### src/rtl/riscv_ctrl_pkg.sv
// riscv_ctrl_pkg: opcodes, FSM state encodings and datapath select codes for the RV32I controller
package riscv_ctrl_pkg;
  localparam logic [6:0] OP_LW  = 7'b0000011;
  localparam logic [6:0] OP_SW  = 7'b0100011;
  localparam logic [6:0] OP_R   = 7'b0110011;
  localparam logic [6:0] OP_I   = 7'b0010011;
  localparam logic [6:0] OP_BEQ = 7'b1100011;
  localparam logic [6:0] OP_JAL = 7'b1101111;
  localparam logic [6:0] OP_LUI = 7'b0110111;
  typedef enum logic [3:0] {
    FETCH    = 4'd0,
    DECODE   = 4'd1,
    MEMADR   = 4'd2,
    MEMREAD  = 4'd3,
    MEMWB    = 4'd4,
    MEMWRITE = 4'd5,
    EXECUTER = 4'd6,
    EXECUTEI = 4'd7,
    ALUWB    = 4'd8,
    BEQ      = 4'd9,
    JAL      = 4'd10,
    ILLEGAL  = 4'd11,
    LUI      = 4'd12
  } state_t;
  localparam logic [1:0] ALUOP_ADD   = 2'b00;
  localparam logic [1:0] ALUOP_SUB   = 2'b01;
  localparam logic [1:0] ALUOP_FUNCT = 2'b10;
  localparam logic [1:0] RES_ALUOUT  = 2'b00;
  localparam logic [1:0] RES_DATA    = 2'b01;
  localparam logic [1:0] RES_ALURES  = 2'b10;
  localparam logic [1:0] SRCA_PC     = 2'b00;
  localparam logic [1:0] SRCA_OLDPC  = 2'b01;
  localparam logic [1:0] SRCA_RS1    = 2'b10;
  localparam logic [1:0] SRCA_ZERO   = 2'b11;
  localparam logic [1:0] SRCB_RS2    = 2'b00;
  localparam logic [1:0] SRCB_IMM    = 2'b01;
  localparam logic [1:0] SRCB_FOUR   = 2'b10;
endpackage

### src/rtl/multicycle_maindec_if.sv
// multicycle_maindec_if: opcode/handshake inputs and control outputs of the main decoder
interface multicycle_maindec_if #(
  parameter int IMM_SRC_W = 3,
  parameter int STATE_W = 4
);
  logic [6:0] op;
  logic mem_ready;
  logic PCUpdate, Branch, RegWrite, MemWrite, IRWrite, AdrSrc, illegal;
  logic [1:0] ResultSrc, ALUSrcA, ALUSrcB, ALUOp;
  logic [IMM_SRC_W-1:0] ImmSrc;
  logic [STATE_W-1:0] state_dbg;
  modport master (
    output op, mem_ready,
    input PCUpdate, Branch, RegWrite, MemWrite, IRWrite, AdrSrc, illegal,
    input ResultSrc, ALUSrcA, ALUSrcB, ALUOp, ImmSrc, state_dbg
  );
  modport slave (
    input op, mem_ready,
    output PCUpdate, Branch, RegWrite, MemWrite, IRWrite, AdrSrc, illegal,
    output ResultSrc, ALUSrcA, ALUSrcB, ALUOp, ImmSrc, state_dbg
  );
endinterface

### src/rtl/multicycle_maindec_imm_src_dec.sv
// imm_src_dec: combinational opcode to immediate-format select
module imm_src_dec
  import riscv_ctrl_pkg::*;
#(
  parameter int IMM_SRC_W = 3,
  parameter int EN_LUI = 1
) (
  input  logic [6:0]           op,
  output logic [IMM_SRC_W-1:0] imm_src
);
  always_comb
    imm_src = (op == OP_SW)  ? IMM_SRC_W'(1) :
              (op == OP_BEQ) ? IMM_SRC_W'(2) :
              (op == OP_JAL) ? IMM_SRC_W'(3) :
              (EN_LUI != 0 && op == OP_LUI) ? IMM_SRC_W'(4) : '0;
endmodule

### src/rtl/multicycle_maindec.sv
// multicycle_maindec: main control FSM sequencing multicycle RV32I instructions
module multicycle_maindec
  import riscv_ctrl_pkg::*;
#(
  parameter int IMM_SRC_W = 3,
  parameter int EN_LUI = 1,
  parameter int STATE_W = 4
) (
  input logic clk,
  input logic reset_n,
  multicycle_maindec_if.slave bus
);
  state_t state, state_nx;
  imm_src_dec #(.IMM_SRC_W(IMM_SRC_W), .EN_LUI(EN_LUI)) u_imm (.op(bus.op), .imm_src(bus.ImmSrc));
  always_ff @(posedge clk or negedge reset_n)
    if (!reset_n) state <= FETCH;
    else state <= state_nx;
  always_comb begin
    state_nx = state;
    bus.PCUpdate = 1'b0;
    bus.Branch = 1'b0;
    bus.RegWrite = 1'b0;
    bus.MemWrite = 1'b0;
    bus.IRWrite = 1'b0;
    bus.AdrSrc = 1'b0;
    bus.ResultSrc = RES_ALUOUT;
    bus.ALUSrcA = SRCA_PC;
    bus.ALUSrcB = SRCB_RS2;
    bus.ALUOp = ALUOP_ADD;
    bus.illegal = state == ILLEGAL;
    bus.state_dbg = STATE_W'(state);
    case (state)
      FETCH: begin
        bus.ALUSrcB = SRCB_FOUR;
        bus.ResultSrc = RES_ALURES;
        bus.IRWrite = bus.mem_ready;
        bus.PCUpdate = bus.mem_ready;
        state_nx = bus.mem_ready ? DECODE : FETCH;
      end
      DECODE: begin
        bus.ALUSrcA = SRCA_OLDPC;
        bus.ALUSrcB = SRCB_IMM;
        state_nx = (bus.op == OP_LW || bus.op == OP_SW) ? MEMADR :
                   (bus.op == OP_R)   ? EXECUTER :
                   (bus.op == OP_I)   ? EXECUTEI :
                   (bus.op == OP_BEQ) ? BEQ :
                   (bus.op == OP_JAL) ? JAL :
                   (EN_LUI != 0 && bus.op == OP_LUI) ? LUI : ILLEGAL;
      end
      MEMADR: begin
        bus.ALUSrcA = SRCA_RS1;
        bus.ALUSrcB = SRCB_IMM;
        state_nx = (bus.op == OP_LW) ? MEMREAD : MEMWRITE;
      end
      MEMREAD: begin
        bus.AdrSrc = 1'b1;
        state_nx = bus.mem_ready ? MEMWB : MEMREAD;
      end
      MEMWB: begin
        bus.ResultSrc = RES_DATA;
        bus.RegWrite = 1'b1;
        state_nx = FETCH;
      end
      MEMWRITE: begin
        bus.AdrSrc = 1'b1;
        bus.MemWrite = 1'b1;
        state_nx = bus.mem_ready ? FETCH : MEMWRITE;
      end
      EXECUTER: begin
        bus.ALUSrcA = SRCA_RS1;
        bus.ALUOp = ALUOP_FUNCT;
        state_nx = ALUWB;
      end
      EXECUTEI: begin
        bus.ALUSrcA = SRCA_RS1;
        bus.ALUSrcB = SRCB_IMM;
        bus.ALUOp = ALUOP_FUNCT;
        state_nx = ALUWB;
      end
      LUI: begin
        bus.ALUSrcA = SRCA_ZERO;
        bus.ALUSrcB = SRCB_IMM;
        state_nx = ALUWB;
      end
      ALUWB: begin
        bus.RegWrite = 1'b1;
        state_nx = FETCH;
      end
      BEQ: begin
        bus.ALUSrcA = SRCA_RS1;
        bus.ALUOp = ALUOP_SUB;
        bus.Branch = 1'b1;
        state_nx = FETCH;
      end
      JAL: begin
        bus.ALUSrcA = SRCA_OLDPC;
        bus.ALUSrcB = SRCB_FOUR;
        bus.PCUpdate = 1'b1;
        state_nx = ALUWB;
      end
      ILLEGAL: state_nx = ILLEGAL;
      default: state_nx = FETCH;
    endcase
  end
endmodule
### src/flat_wrapper.sv
// flat-port wrapper written by rule: the top's interface ports become plain ports
module multicycle_maindec_flat import riscv_ctrl_pkg::*;
#(
  parameter int IMM_SRC_W = 3,
  parameter int EN_LUI = 1,
  parameter int STATE_W = 4
)
  (clk, reset_n, bus_op, bus_mem_ready, bus_PCUpdate, bus_Branch, bus_RegWrite, bus_MemWrite, bus_IRWrite, bus_AdrSrc, bus_illegal, bus_ResultSrc, bus_ALUSrcA, bus_ALUSrcB, bus_ALUOp, bus_ImmSrc, bus_state_dbg);
  multicycle_maindec_if #(.IMM_SRC_W(IMM_SRC_W), .STATE_W(STATE_W)) bus_i ();
  input logic clk;
  input logic reset_n;
  input wire logic [$bits(bus_i.op)-1:0] bus_op;
  input wire logic [$bits(bus_i.mem_ready)-1:0] bus_mem_ready;
  output wire logic [$bits(bus_i.PCUpdate)-1:0] bus_PCUpdate;
  output wire logic [$bits(bus_i.Branch)-1:0] bus_Branch;
  output wire logic [$bits(bus_i.RegWrite)-1:0] bus_RegWrite;
  output wire logic [$bits(bus_i.MemWrite)-1:0] bus_MemWrite;
  output wire logic [$bits(bus_i.IRWrite)-1:0] bus_IRWrite;
  output wire logic [$bits(bus_i.AdrSrc)-1:0] bus_AdrSrc;
  output wire logic [$bits(bus_i.illegal)-1:0] bus_illegal;
  output wire logic [$bits(bus_i.ResultSrc)-1:0] bus_ResultSrc;
  output wire logic [$bits(bus_i.ALUSrcA)-1:0] bus_ALUSrcA;
  output wire logic [$bits(bus_i.ALUSrcB)-1:0] bus_ALUSrcB;
  output wire logic [$bits(bus_i.ALUOp)-1:0] bus_ALUOp;
  output wire logic [$bits(bus_i.ImmSrc)-1:0] bus_ImmSrc;
  output wire logic [$bits(bus_i.state_dbg)-1:0] bus_state_dbg;
  assign bus_i.op = bus_op;
  assign bus_i.mem_ready = bus_mem_ready;
  assign bus_PCUpdate = bus_i.PCUpdate;
  assign bus_Branch = bus_i.Branch;
  assign bus_RegWrite = bus_i.RegWrite;
  assign bus_MemWrite = bus_i.MemWrite;
  assign bus_IRWrite = bus_i.IRWrite;
  assign bus_AdrSrc = bus_i.AdrSrc;
  assign bus_illegal = bus_i.illegal;
  assign bus_ResultSrc = bus_i.ResultSrc;
  assign bus_ALUSrcA = bus_i.ALUSrcA;
  assign bus_ALUSrcB = bus_i.ALUSrcB;
  assign bus_ALUOp = bus_i.ALUOp;
  assign bus_ImmSrc = bus_i.ImmSrc;
  assign bus_state_dbg = bus_i.state_dbg;
  multicycle_maindec #(.IMM_SRC_W(IMM_SRC_W), .EN_LUI(EN_LUI), .STATE_W(STATE_W)) u_core (.clk(clk), .reset_n(reset_n), .bus(bus_i));
endmodule
### config.mk
export PLATFORM = asap7
export DESIGN_NAME = multicycle_maindec_flat
export DESIGN_NICKNAME = d
export VERILOG_FILES = /design/src/rtl/riscv_ctrl_pkg.sv /design/src/rtl/multicycle_maindec_if.sv /design/src/rtl/multicycle_maindec_imm_src_dec.sv /design/src/rtl/multicycle_maindec.sv /design/src/flat_wrapper.sv
export SDC_FILE = /design/constraint.sdc
export NUM_CORES = 1
export LEC_CHECK = 0
export BUFFER_PORTS_ARGS = -buffer_cell BUFx2_ASAP7_75t_R
export CELL_PAD_IN_SITES_DETAIL_PLACEMENT = 0
export CELL_PAD_IN_SITES_GLOBAL_PLACEMENT = 1
export CORE_UTILIZATION = 39
export CORNER = BC
export CTS_BUF_LIST = BUFx8_ASAP7_75t_R
export CTS_CLUSTER_DIAMETER = 30
export DETAILED_ROUTE_END_ITERATION = 16
export PLACE_DENSITY_LB_ADDON = 0.12
export SYNTH_ARGS = -nofsm -noshare
export SYNTH_HDL_FRONTEND = slang
export SYNTH_SLANG_ARGS = --single-unit
export TNS_END_PERCENT = 30
### constraint.sdc
# times in ps, capacitances in fF
create_clock -name clk -period 270 [get_ports clk]
set_clock_uncertainty 15 [all_clocks]
set_input_delay 27 -clock clk [delete_from_list [all_inputs] [get_ports clk]]
set_output_delay 27 -clock clk [all_outputs]
set_load 0.5 [all_outputs]
==> results of run 1 <==
per-layer routing:
| metal | vias up | global-route usage [%] | part of all wire (%) |
|---|---|---|---|
| M1 | 380 | - | - |
| M2 | 487 | 13.62 | 38 |
| M3 | 68 | 11.38 | 47 |
| M4 | 21 | 2.551 | 8.5 |
| M5 | 0 | 2.783 | 5.1 |
| M6 | 0 | 0 | 0 |
| M7 | - | 0 | 0 |
power groups by stage:
stage / Sequential (W) / Clock, W / Combinational [W]
after floorplan: 0.0000440 / 0 / 0.000200
after global placement: 0.0000661 / 0 / 0.000240
after detailed placement: 0.0000656 / 0 / 0.000239
after CTS: 0.0000654 / 0.0000608 / 0.000241
after global routing: 0.0000677 / 0.0000627 / 0.000251
final: 0.0000654 / 0.0000605 / 0.000238
how the worst max path moves through the flow:
| stage | slack (ps) | cells past startpoint | end |
|---|---|---|---|
| 4_1_cts | 30 | 5 | bus_ALUSrcA[1] |
| 6_report | 29 | 5 | bus_ALUSrcA[1] |
| 3_5_place_dp | 63 | 5 | bus_ALUSrcA[1] |
| 2_1_floorplan | 98 | 4 | bus_ALUSrcA[0] |
| 5_1_grt | 22 | 5 | bus_ALUSrcA[1] |
| 3_3_place_gp | 64 | 5 | bus_ALUSrcA[1] |
worst max-delay path: cells and delay by family, from the launching register on:
family	cells	cell delay (ps)
AO/OA/AOI/OAI	1	18
flip-flops	1	73
buffers and inverters	2	36
AND/OR/NAND/NOR	2	38
cell families (layout without fill, tap and decap cells):
kind of cell	after synthesis	after routing	synth area share, %
AND/OR/NAND/NOR	46	46	46.28
other	1	4	0.4552
buffers and inverters	16	49	11.53
XOR/XNOR	3	3	5.008
AO/OA/AOI/OAI	17	17	20.94
flip-flops	4	4	15.78
area by class of cell:
cell class	count	area, sq um
Tie cell	4	0.1750
Multi-Input combinational cell	66	6.940
Sequential cell	4	1.516
Timing Repair Buffer	36	2.654
Clock buffer	3	0.5249
Tap cell	36	1.050
Fill cell	165	10.51
Inverter	10	0.5103
synthesized netlist by cell type, types with 2 or more instances:
library cell / count
BUFx2: 3
OA211x2: 3
AND3x1: 12
AND2x2: 7
AOI211x1: 2
NOR2x1: 3
AND4x2: 2
DFFASRHQNx1: 4
XOR2x2: 2
NAND2x1: 6
OR3x1: 4
INVx1: 7
OR3x2: 3
AO21x1: 3
AO221x1: 2
AND4x1: 4
BUFx4f: 2
OA21x2: 5
INVx2: 2
per-stage QoR:
step | instances | hold WS [ps] | power (W)
after detailed placement | 153 | 9.649 | 0.0003046
after floorplan | 90 | -4.904 | 0.0002437
after global routing | 159 | 11.43 | 0.0003810
after global placement | 153 | 9.271 | 0.0003059
after CTS | 159 | 10.15 | 0.0003671
final | 159 | 10.55 | 0.0003643
==> metrics.cfg, run 1 <==
[logic_synthesis]
synth_area_per_cell_sq_um = 0.1104
synthCells = 87
synth_top_area_share_pct = 15.78
yosys.area.top_type = DFFASRHQNx1
yosys-top-cells-area = DFFASRHQNx1, AND3x1, AND2x2
ys_ff_latch = 4
syn_area_sq_um = 9.608
async_flop_share_pct = 100.0
synthDistinctLibCells = 30
ys_seq_area_share_pct = 15.78
dominantRegCellSynth = DFFASRHQNx1
synth_warnings = 1

[setup_path]
crit_path_start_kind = flip-flop
cp_cell_sequence = INVx1, AND3x1, OA21x2, OR3x1, BUFx2
cp_slowest_cell = DFFASRHQNx1
reg2reg_depth = 4
end_kind = output pin
arrival_ps = 199
critPathLaunch = u_core.bus.state_dbg[3]
rr_endpoint = u_core.bus.state_dbg[0]
r2r_slack_ps = 80
critPathKind = reg2out
crit_path_max_incr_delay_ps = 73
r2r_start = u_core.bus.state_dbg[2]
critical_path_required_ps = 228
cp_max_fo = 15

[hold_path]
hold_class = in2async

[placement]
io_buffers = 31
place_ws_ps = 63.08
routabilityCongestion = 0.4834
dp_hpwl_um = 191.7
place_area_sq_um = 12.63

[grt]
grt_first_pass_wirelength_um = 395
grt_max_degree = 16
gr-usage-all-layers_pct = 6.160
grt_pass1_vias = 929
overflow = 0

[sta]
max_freq_mhz = 4152
setup_slack_ps = 29.13
post-route-period-util_pct = 89.21
final_hold_viol_count = 0
rsz0062_at_grt = false
min_period_ps = 240.9
tns_ps = 0
setup_viol = 0
max_slew_margin_pct = 72.39
worst_slew_pin_slew_ps = 88.36
final_max_slew_viol_count = 0

[detailed_routing]
drt_iter0_drc = 13
detail_route.wirelength_um = 236
drc_errors = 0
ant_nets = 0
drtPass1Iterations = 2
wl_m2_um = 90
wl_per_cell_um = 1.484
vias_per_cell = 6.013
wl_m3_um = 112
vias = 956
wl_m4_um = 20

[floorplanning]
core.rowCount = 18
core-area_sq_um = 23.88
die_w_um = 6.963
die-height_um = 6.963
initial_utilization_pct = 40.23
io_pins = 32
die_area_sq_um = 48.48

[pwr]
power.internal_w = 0.0002268
power_switching_w = 0.0001375
switching_share_pct = 37.74
clockPowerShare_pct = 16.6
ir_worst_vdd_mv = 9.312
power.density_nw_per_um2 = 27250
leakagePower_nw = 8.114
seqPwrFrac_pct = 17.9
p_comb_share_pct = 65.5

[final_layout]
final_common_cell = BUFx2
utilization_pct = 55.98
drive_gt1_share_pct = 53.66
layout_common_cells = BUFx2, AND3x1, INVx1, AND2x2, NAND2x1
final_nets = 135
area_growth_pct = 39.15
n_antenna_cell = 0
final_area_sq_um = 13.37
largest_reg_flops = 4

[run]
drv_cap = 0

[clock_network]
clkLatencyLatePin_ps = 31
cts_num_sinks = 4
root_buffer = BUFx8
h-tree-depth = 1
clk_pin_slew_ps = 7
hold_buffers = 3
cts_resized = 0
clock_path_buffers = 2
cts_tree = built
cts_setup_buffers = 0
cts_buffers = 3

[status]
status = complete, no violations

Note: power is estimated with default switching activity, not from simulation.
==> inputs of run 2 (changes only) <==
SYNTH_HIERARCHICAL = 1   (was unset)
SYNTH_MINIMUM_KEEP_SIZE = 0   (was unset)
==> run 2 against run 1 <==
  * Count of clock-buffer cells in the layout unchanged
  * Hold slack worse by 0.67 ps
  * Worst setup slack better by 9.8 ps
  * Synthesized cell count unchanged
  * Sequential share of layout area down 0.062 points
  * Via count up 2.5%
  * Global-route usage down 0.19 points
  * Cell area up 0.55%
  * First-iteration DRC count rose to 2.6 times the previous value
  * Sequential power down 9.5%
  * Critical path type unchanged
==> metrics.cfg, run 2 <==
[pwr]
power.density_nw_per_um2 = 29270  ; was 27250 nW/um^2
ir_worst_vdd_mv = 9.786  ; was 9.312 mV
leakagePower_nw = 8.523  ; was 8.114 nW

[setup_path]
arrival_ps = 189  ; was 199 ps
critical_path_required_ps = 228  ; about the same
cp_slowest_cell = DFFASRHQNx1  ; unchanged
critPathKind = reg2out  ; unchanged
critPathLaunch = u_core/bus.state_dbg[3]  ; was u_core.bus.state_dbg[3]
r2r_start = u_core/bus.state_dbg[3]  ; was u_core.bus.state_dbg[2]
end_kind = output pin  ; unchanged
cp_cell_sequence = NOR2x1, AND3x2, OR2x2, AO21x2, BUFx2  ; was INVx1, AND3x1, OA21x2, OR3x1, BUFx2
crit_path_start_kind = flip-flop  ; unchanged
crit_path_max_incr_delay_ps = 73  ; about the same
cp_max_fo = 10  ; was 15

[floorplanning]
io_pins = 32  ; unchanged
die-height_um = 7.004  ; was 6.963 um
core.rowCount = 18  ; unchanged
die_w_um = 7.004  ; was 6.963 um
die_area_sq_um = 49.06  ; was 48.48 sq um
core-area_sq_um = 24.14  ; was 23.88 sq um
initial_utilization_pct = 40.46  ; was 40.23%

[logic_synthesis]
synth_top_area_share_pct = 15.52  ; was 15.78%
synth_commonest_cells = AND3x1, NAND2x1, NOR2x1  ; was AND3x1, AND2x2, INVx1
async_flop_share_pct = 100.0  ; unchanged
yosys-top-cells-area = DFFASRHQNx1, AND3x1, NAND2x1  ; was DFFASRHQNx1, AND3x1, AND2x2
synthCells = 87  ; unchanged
ys_ff_latch = 4  ; unchanged
synth_most_common_cell = AND3x1  ; unchanged
synth_area_per_cell_sq_um = 0.1123  ; was 0.1104 sq um
dominantRegCellSynth = DFFASRHQNx1  ; unchanged
synthDistinctLibCells = 32  ; was 30
ys_seq_area_share_pct = 15.52  ; was 15.78%
synth_warnings = 34  ; was 1
syn_area_sq_um = 9.769  ; was 9.608 sq um
yosys.area.top_type = DFFASRHQNx1  ; unchanged

[clock_network]
h-tree-depth = 1  ; unchanged
root_buffer = BUFx8  ; unchanged
clk_pin_slew_ps = 6  ; was 7 ps
clkLatencyLatePin_ps = 30  ; was 31 ps
clock_path_buffers = 2  ; unchanged
cts_resized = 0  ; unchanged
cts_buffers = 3  ; unchanged
cts_setup_buffers = 0  ; unchanged
cts_num_sinks = 4  ; unchanged
cts_tree = built  ; unchanged

[detailed_routing]
detail_route.wirelength_um = 234  ; was 236 um
drtPass1Iterations = 2  ; unchanged
wl_m4_um = 17  ; was 20 um
wl_per_cell_um = 1.472  ; was 1.484 um
ant_nets = 0  ; unchanged
vias = 980  ; was 956
drt_iter0_drc = 34  ; was 13
drc_errors = 0  ; unchanged
wl_m3_um = 109  ; was 112 um
wl_m2_um = 88  ; was 90 um
vias_per_cell = 6.164  ; was 6.013

[final_layout]
layout_common_cells = BUFx2, AND3x1, NAND2x1  ; was BUFx2, AND3x1, INVx1, AND2x2, NAND2x1
drive_gt1_share_pct = 52.03  ; was 53.66%
final_common_cell = BUFx2  ; unchanged
utilization_pct = 55.68  ; was 55.98%
final_nets = 135  ; unchanged
n_antenna_cell = 0  ; unchanged
area_growth_pct = 37.61  ; was 39.15%
largest_reg_flops = 4  ; unchanged

[hold_path]
hold_class = in2async  ; unchanged

[status]
status = complete, no violations  ; unchanged

[sta]
max_freq_mhz = 4329  ; was 4152 MHz
post-route-period-util_pct = 85.56  ; was 89.21%
final_max_slew_viol_count = 0  ; unchanged
worst_slew_pin_slew_ps = 82.97  ; was 88.36 ps
rsz0062_at_grt = false  ; unchanged
final_hold_viol_count = 0  ; unchanged
min_period_ps = 231.0  ; was 240.9 ps
max_slew_margin_pct = 74.07  ; was 72.39%
setup_viol = 0  ; unchanged
tns_ps = 0  ; unchanged

[grt]
grt_max_degree = 13  ; was 16
grt_pass1_vias = 943  ; was 929
grt_first_pass_wirelength_um = 384  ; was 395 um
overflow = 0  ; unchanged
gr-usage-all-layers_pct = 5.971  ; was 6.160%

[placement]
dp_hpwl_um = 181.7  ; was 191.7 um
routabilityCongestion = 0.4750  ; was 0.4834
io_buffers = 31  ; unchanged

[run]
drv_cap = 0  ; unchanged

[run 2: cell types whose count changed after synthesis, sizes merged, moves of 2 or more]
cell	previous run	this run
NOR2	3	6
AOI211	2	0
AND3	13	16
OA21	5	3
AO21	3	6
AND4	6	4
OR3	7	0
AO32	0	2
INV	10	8
OR2	0	3
[run 2: worst paths after layout]
check / slack [ps] / depth (start not counted) / to
max: 39 / 5 / bus_ALUSrcA[1]
min reg2reg: 51 / 2 / u_core/bus.state_dbg[1]
min: 10 / 4 / u_core/bus.state_dbg[0]
max reg2reg: 88 / 4 / u_core/bus.state_dbg[0]
max in group asynchronous: 220 / 4 / u_core/bus.state_dbg[1]
min in group clk: 12 / 3 / u_core/bus.state_dbg[0]
[run 2: final cells by class]
cell class / instances / area [sq um]
clock buffers: 3 / 0.5249
tie cells: 4 / 0.1750
inverters: 8 / 0.4374
multi-input cells: 68 / 7.086
flip-flops and latches: 4 / 1.516
well taps: 36 / 1.050
repair buffers: 36 / 2.654
fillers: 161 / 10.70
[run 2: report_power, final]
group          internal [W]   total, W  switching [W]  leakage [nW]
clock network     0.0000499  0.0000601      0.0000102         0.457
logic              0.000156   0.000274       0.000118          7.62
registers         0.0000370  0.0000592      0.0000222         0.443
[run 2: cell families after synthesis]
kind of cell	share of synthesized area, %
AND/OR/NAND/NOR	48.06
AO/OA/AOI/OAI	21.04
other	0.4478
XOR/XNOR	3.433
flip-flops	15.52
buffers and inverters	11.49
[run 2: critical path: cells and delay by family (launching register included)]
family / cells / cell delay (ps)
AND/OR/NAND/NOR: 3 / 54
buffers and inverters: 1 / 13
flip-flops: 1 / 73
AO/OA/AOI/OAI: 1 / 17
[run 2: per-stage QoR]
step                      total power [W]  instance area [sq um]  setup WS (ps)  instances  hold WS, ps
after global placement          0.0003332                  12.70          72.64        153        9.706
after detailed placement        0.0003330                  12.70          71.74        153        9.279
after global routing            0.0004077                  13.44          35.16        159        11.49
after floorplan                 0.0002723                  9.900          103.9         90       -4.904
after CTS                       0.0003953                  13.44          39.10        159        10.02
final                           0.0003934                  13.44          38.98        159        9.880
[run 2: metal layers]
layer	vias up	part of all wire (%)	global-route usage (%)
M4	27	7.3	1.348
M2	508	38	12.72
M6	0	0	0
M3	65	47	10.73
M5	0	8.1	4.737
M1	380	-	-
M7	-	0	0
[run 2: timing repair]
| action | 4_1_cts | 5_1_grt |
|---|---|---|
| hold endpoints to repair | 4 | 0 |
| hold buffers | 3 | 0 |
| endpoints found under the setup margin | 0 | 0 |
==> inputs of run 3 (changes only) <==
GPL_ROUTABILITY_DRIVEN = 0   (was unset)
PLACE_DENSITY = 0.95   (was unset)
PLACE_DENSITY_LB_ADDON = unset   (was 0.12)
==> run 3 against run 2 <==
  * Count of clock-buffer cells in the layout is the same
  * Clock power is essentially flat
  * Hold slack gained 0.37 ps
  * Register-to-register slack is essentially flat
  * Critical endpoint unchanged
  * Largest power group unchanged
==> metrics.cfg, run 3 (synthesized netlist as in run 2, its figures left out) <==
[detailed_routing]
detail_route.wirelength_um = 228  ; was 234 um
drtPass1Iterations = 2  ; unchanged
drc_errors = 0  ; unchanged
ant_nets = 0  ; unchanged
vias_per_cell = 6.182  ; was 6.164
drt_iter0_drc = 24  ; was 34
wl_per_cell_um = 1.434  ; was 1.472 um
vias = 983  ; was 980

[status]
status = complete, no violations  ; unchanged

[floorplanning]
core.rowCount = 18  ; unchanged
die_area_sq_um = 49.06  ; unchanged
die_w_um = 7.004  ; unchanged
die-height_um = 7.004  ; unchanged
core-area_sq_um = 24.14  ; unchanged
initial_utilization_pct = 40.46  ; unchanged
io_pins = 32  ; unchanged

[setup_path]
rr_endpoint = u_core/bus.state_dbg[3]  ; was u_core/bus.state_dbg[0]
cp_max_fo = 10  ; unchanged
reg2reg_depth = 4  ; unchanged
critical_path_required_ps = 228  ; about the same
critPathKind = reg2out  ; unchanged
cp_cell_sequence = NOR2x1, AND3x2, OR2x2, AO21x2, BUFx2  ; unchanged
end_kind = output pin  ; unchanged
critPathLaunch = u_core/bus.state_dbg[3]  ; unchanged
crit_path_max_incr_delay_ps = 74  ; was 73 ps
arrival_ps = 190  ; was 189 ps
r2r_slack_ps = 88  ; about the same
cp_slowest_cell = DFFASRHQNx1  ; unchanged
r2r_start = u_core/bus.state_dbg[0]  ; was u_core/bus.state_dbg[3]
crit_path_start_kind = flip-flop  ; unchanged

[sta]
worst_slew_pin_slew_ps = 83.01  ; was 82.97 ps
tns_ps = 0  ; unchanged
final_max_slew_viol_count = 0  ; unchanged
post-route-period-util_pct = 86.03  ; was 85.56%
setup_slack_ps = 37.71  ; was 38.98 ps
max_slew_margin_pct = 74.06  ; was 74.07%
min_period_ps = 232.3  ; was 231.0 ps
max_freq_mhz = 4305  ; was 4329 MHz
rsz0062_at_grt = false  ; unchanged
final_hold_viol_count = 0  ; unchanged
setup_viol = 0  ; unchanged

[placement]
dp_hpwl_um = 184  ; was 181.7 um
dp_cells = 153  ; unchanged
place_area_sq_um = 12.70  ; unchanged
place_ws_ps = 70.22  ; was 71.74 ps
io_buffers = 31  ; unchanged

[run]
drv_cap = 0  ; unchanged

[grt]
gr-usage-all-layers_pct = 5.751  ; was 5.971%
grt_first_pass_wirelength_um = 379  ; was 384 um
overflow = 0  ; unchanged
grt_pass1_vias = 927  ; was 943
grt_max_degree = 13  ; unchanged

[final_layout]
n_fill_cell = 166  ; was 161
area_growth_pct = 37.61  ; unchanged
final_common_cell = BUFx2  ; unchanged
layout_common_cells = BUFx2, AND3x1, NAND2x1  ; unchanged
final_nets = 135  ; unchanged
largest_reg_flops = 4  ; unchanged
utilization_pct = 55.68  ; unchanged
instances_no_fill = 159  ; unchanged
final_area_sq_um = 13.44  ; unchanged
drive_gt1_share_pct = 52.03  ; unchanged
n_antenna_cell = 0  ; unchanged

[pwr]
p_comb_share_pct = 69.6  ; was 69.7%
switching_share_pct = 38.05  ; was 38.19%
seqPwrFrac_pct = 15.1  ; about the same
leakagePower_nw = 8.523  ; unchanged
ir_worst_vdd_mv = 9.616  ; was 9.786 mV
power.internal_w = 0.0002431  ; about the same
power_switching_w = 0.0001493  ; was 0.0001503 W
power.density_nw_per_um2 = 29190  ; was 29270 nW/um^2
clockPowerShare_pct = 15.3  ; about the same

[clock_network]
clk_pin_slew_ps = 6  ; about the same
h-tree-depth = 1  ; unchanged
clock_path_buffers = 2  ; unchanged
root_buffer = BUFx8  ; unchanged
cts_num_sinks = 4  ; unchanged
cts_resized = 0  ; unchanged
cts_tree = built  ; unchanged
cts_buffers = 3  ; unchanged
clkLatencyLatePin_ps = 30  ; about the same

[hold_path]
hold_class = in2async  ; unchanged

## run 3: cell counts in the layout (fill, tap and decap cells not counted)
Identical to the previous run, type by type.
## run 3: layer usage
layer | vias up | GRT usage [%] | wire length, um
M5 | 0 | 2.842 | 11
M7 | - | 0 | 0
M1 | 380 | - | -
M3 | 61 | 11.75 | 112
M6 | 0 | 0 | 0
M2 | 528 | 10.83 | 83
M4 | 14 | 2.696 | 21
## run 3: repair_timing
| item | CTS | global route |
|---|---|---|
| setup buffers | 0 | 0 |
| hold buffers | 3 | 0 |
| hold endpoints to repair | 4 | 0 |
## run 3: final cells by class
| class | instances | area [sq um] | area share [%] |
|---|---|---|---|
| Tie cell | 4 | 0.1750 | 1.302 |
| Sequential cell | 4 | 1.516 | 11.28 |
| Clock buffer | 3 | 0.5249 | 3.905 |
| Inverter | 8 | 0.4374 | 3.254 |
| Tap cell | 36 | 1.050 | 7.809 |
| Multi-Input combinational cell | 68 | 7.086 | 52.71 |
| Timing Repair Buffer | 36 | 2.654 | 19.74 |
## run 3: worst max path at each step
stage / endpoint / slack (ps)
2_1_floorplan: bus_ALUSrcA[0] / 104
3_3_place_gp: bus_ALUSrcA[1] / 74
3_5_place_dp: bus_ALUSrcA[1] / 70
4_1_cts: bus_ALUSrcA[1] / 38
5_1_grt: bus_ALUSrcA[1] / 33
6_report: bus_ALUSrcA[1] / 38
## run 3: critical path, delay by kind of cell, from the launching register on
kind	cells	cell delay (ps)
AO/OA/AOI/OAI	1	17
AND/OR/NAND/NOR	3	54
buffers and inverters	1	13
flip-flops	1	74
## run 3: metrics by stage
stage               power [W]  hold slack (ps)
global route        0.0004065            11.29
CTS                 0.0003940            10.14
finish              0.0003924            10.25
floorplan           0.0002723           -4.904
detailed placement  0.0003327            10.07
global placement    0.0003312            9.436
## run 3: power groups by stage
stage                     Clock (W)  Sequential [W]  Combinational (W)
after floorplan                   0       0.0000457           0.000227
after global placement            0       0.0000588           0.000272
after detailed placement          0       0.0000592           0.000274
after CTS                 0.0000604       0.0000588           0.000275
after global routing      0.0000616       0.0000599           0.000285
final                     0.0000601       0.0000592           0.000273
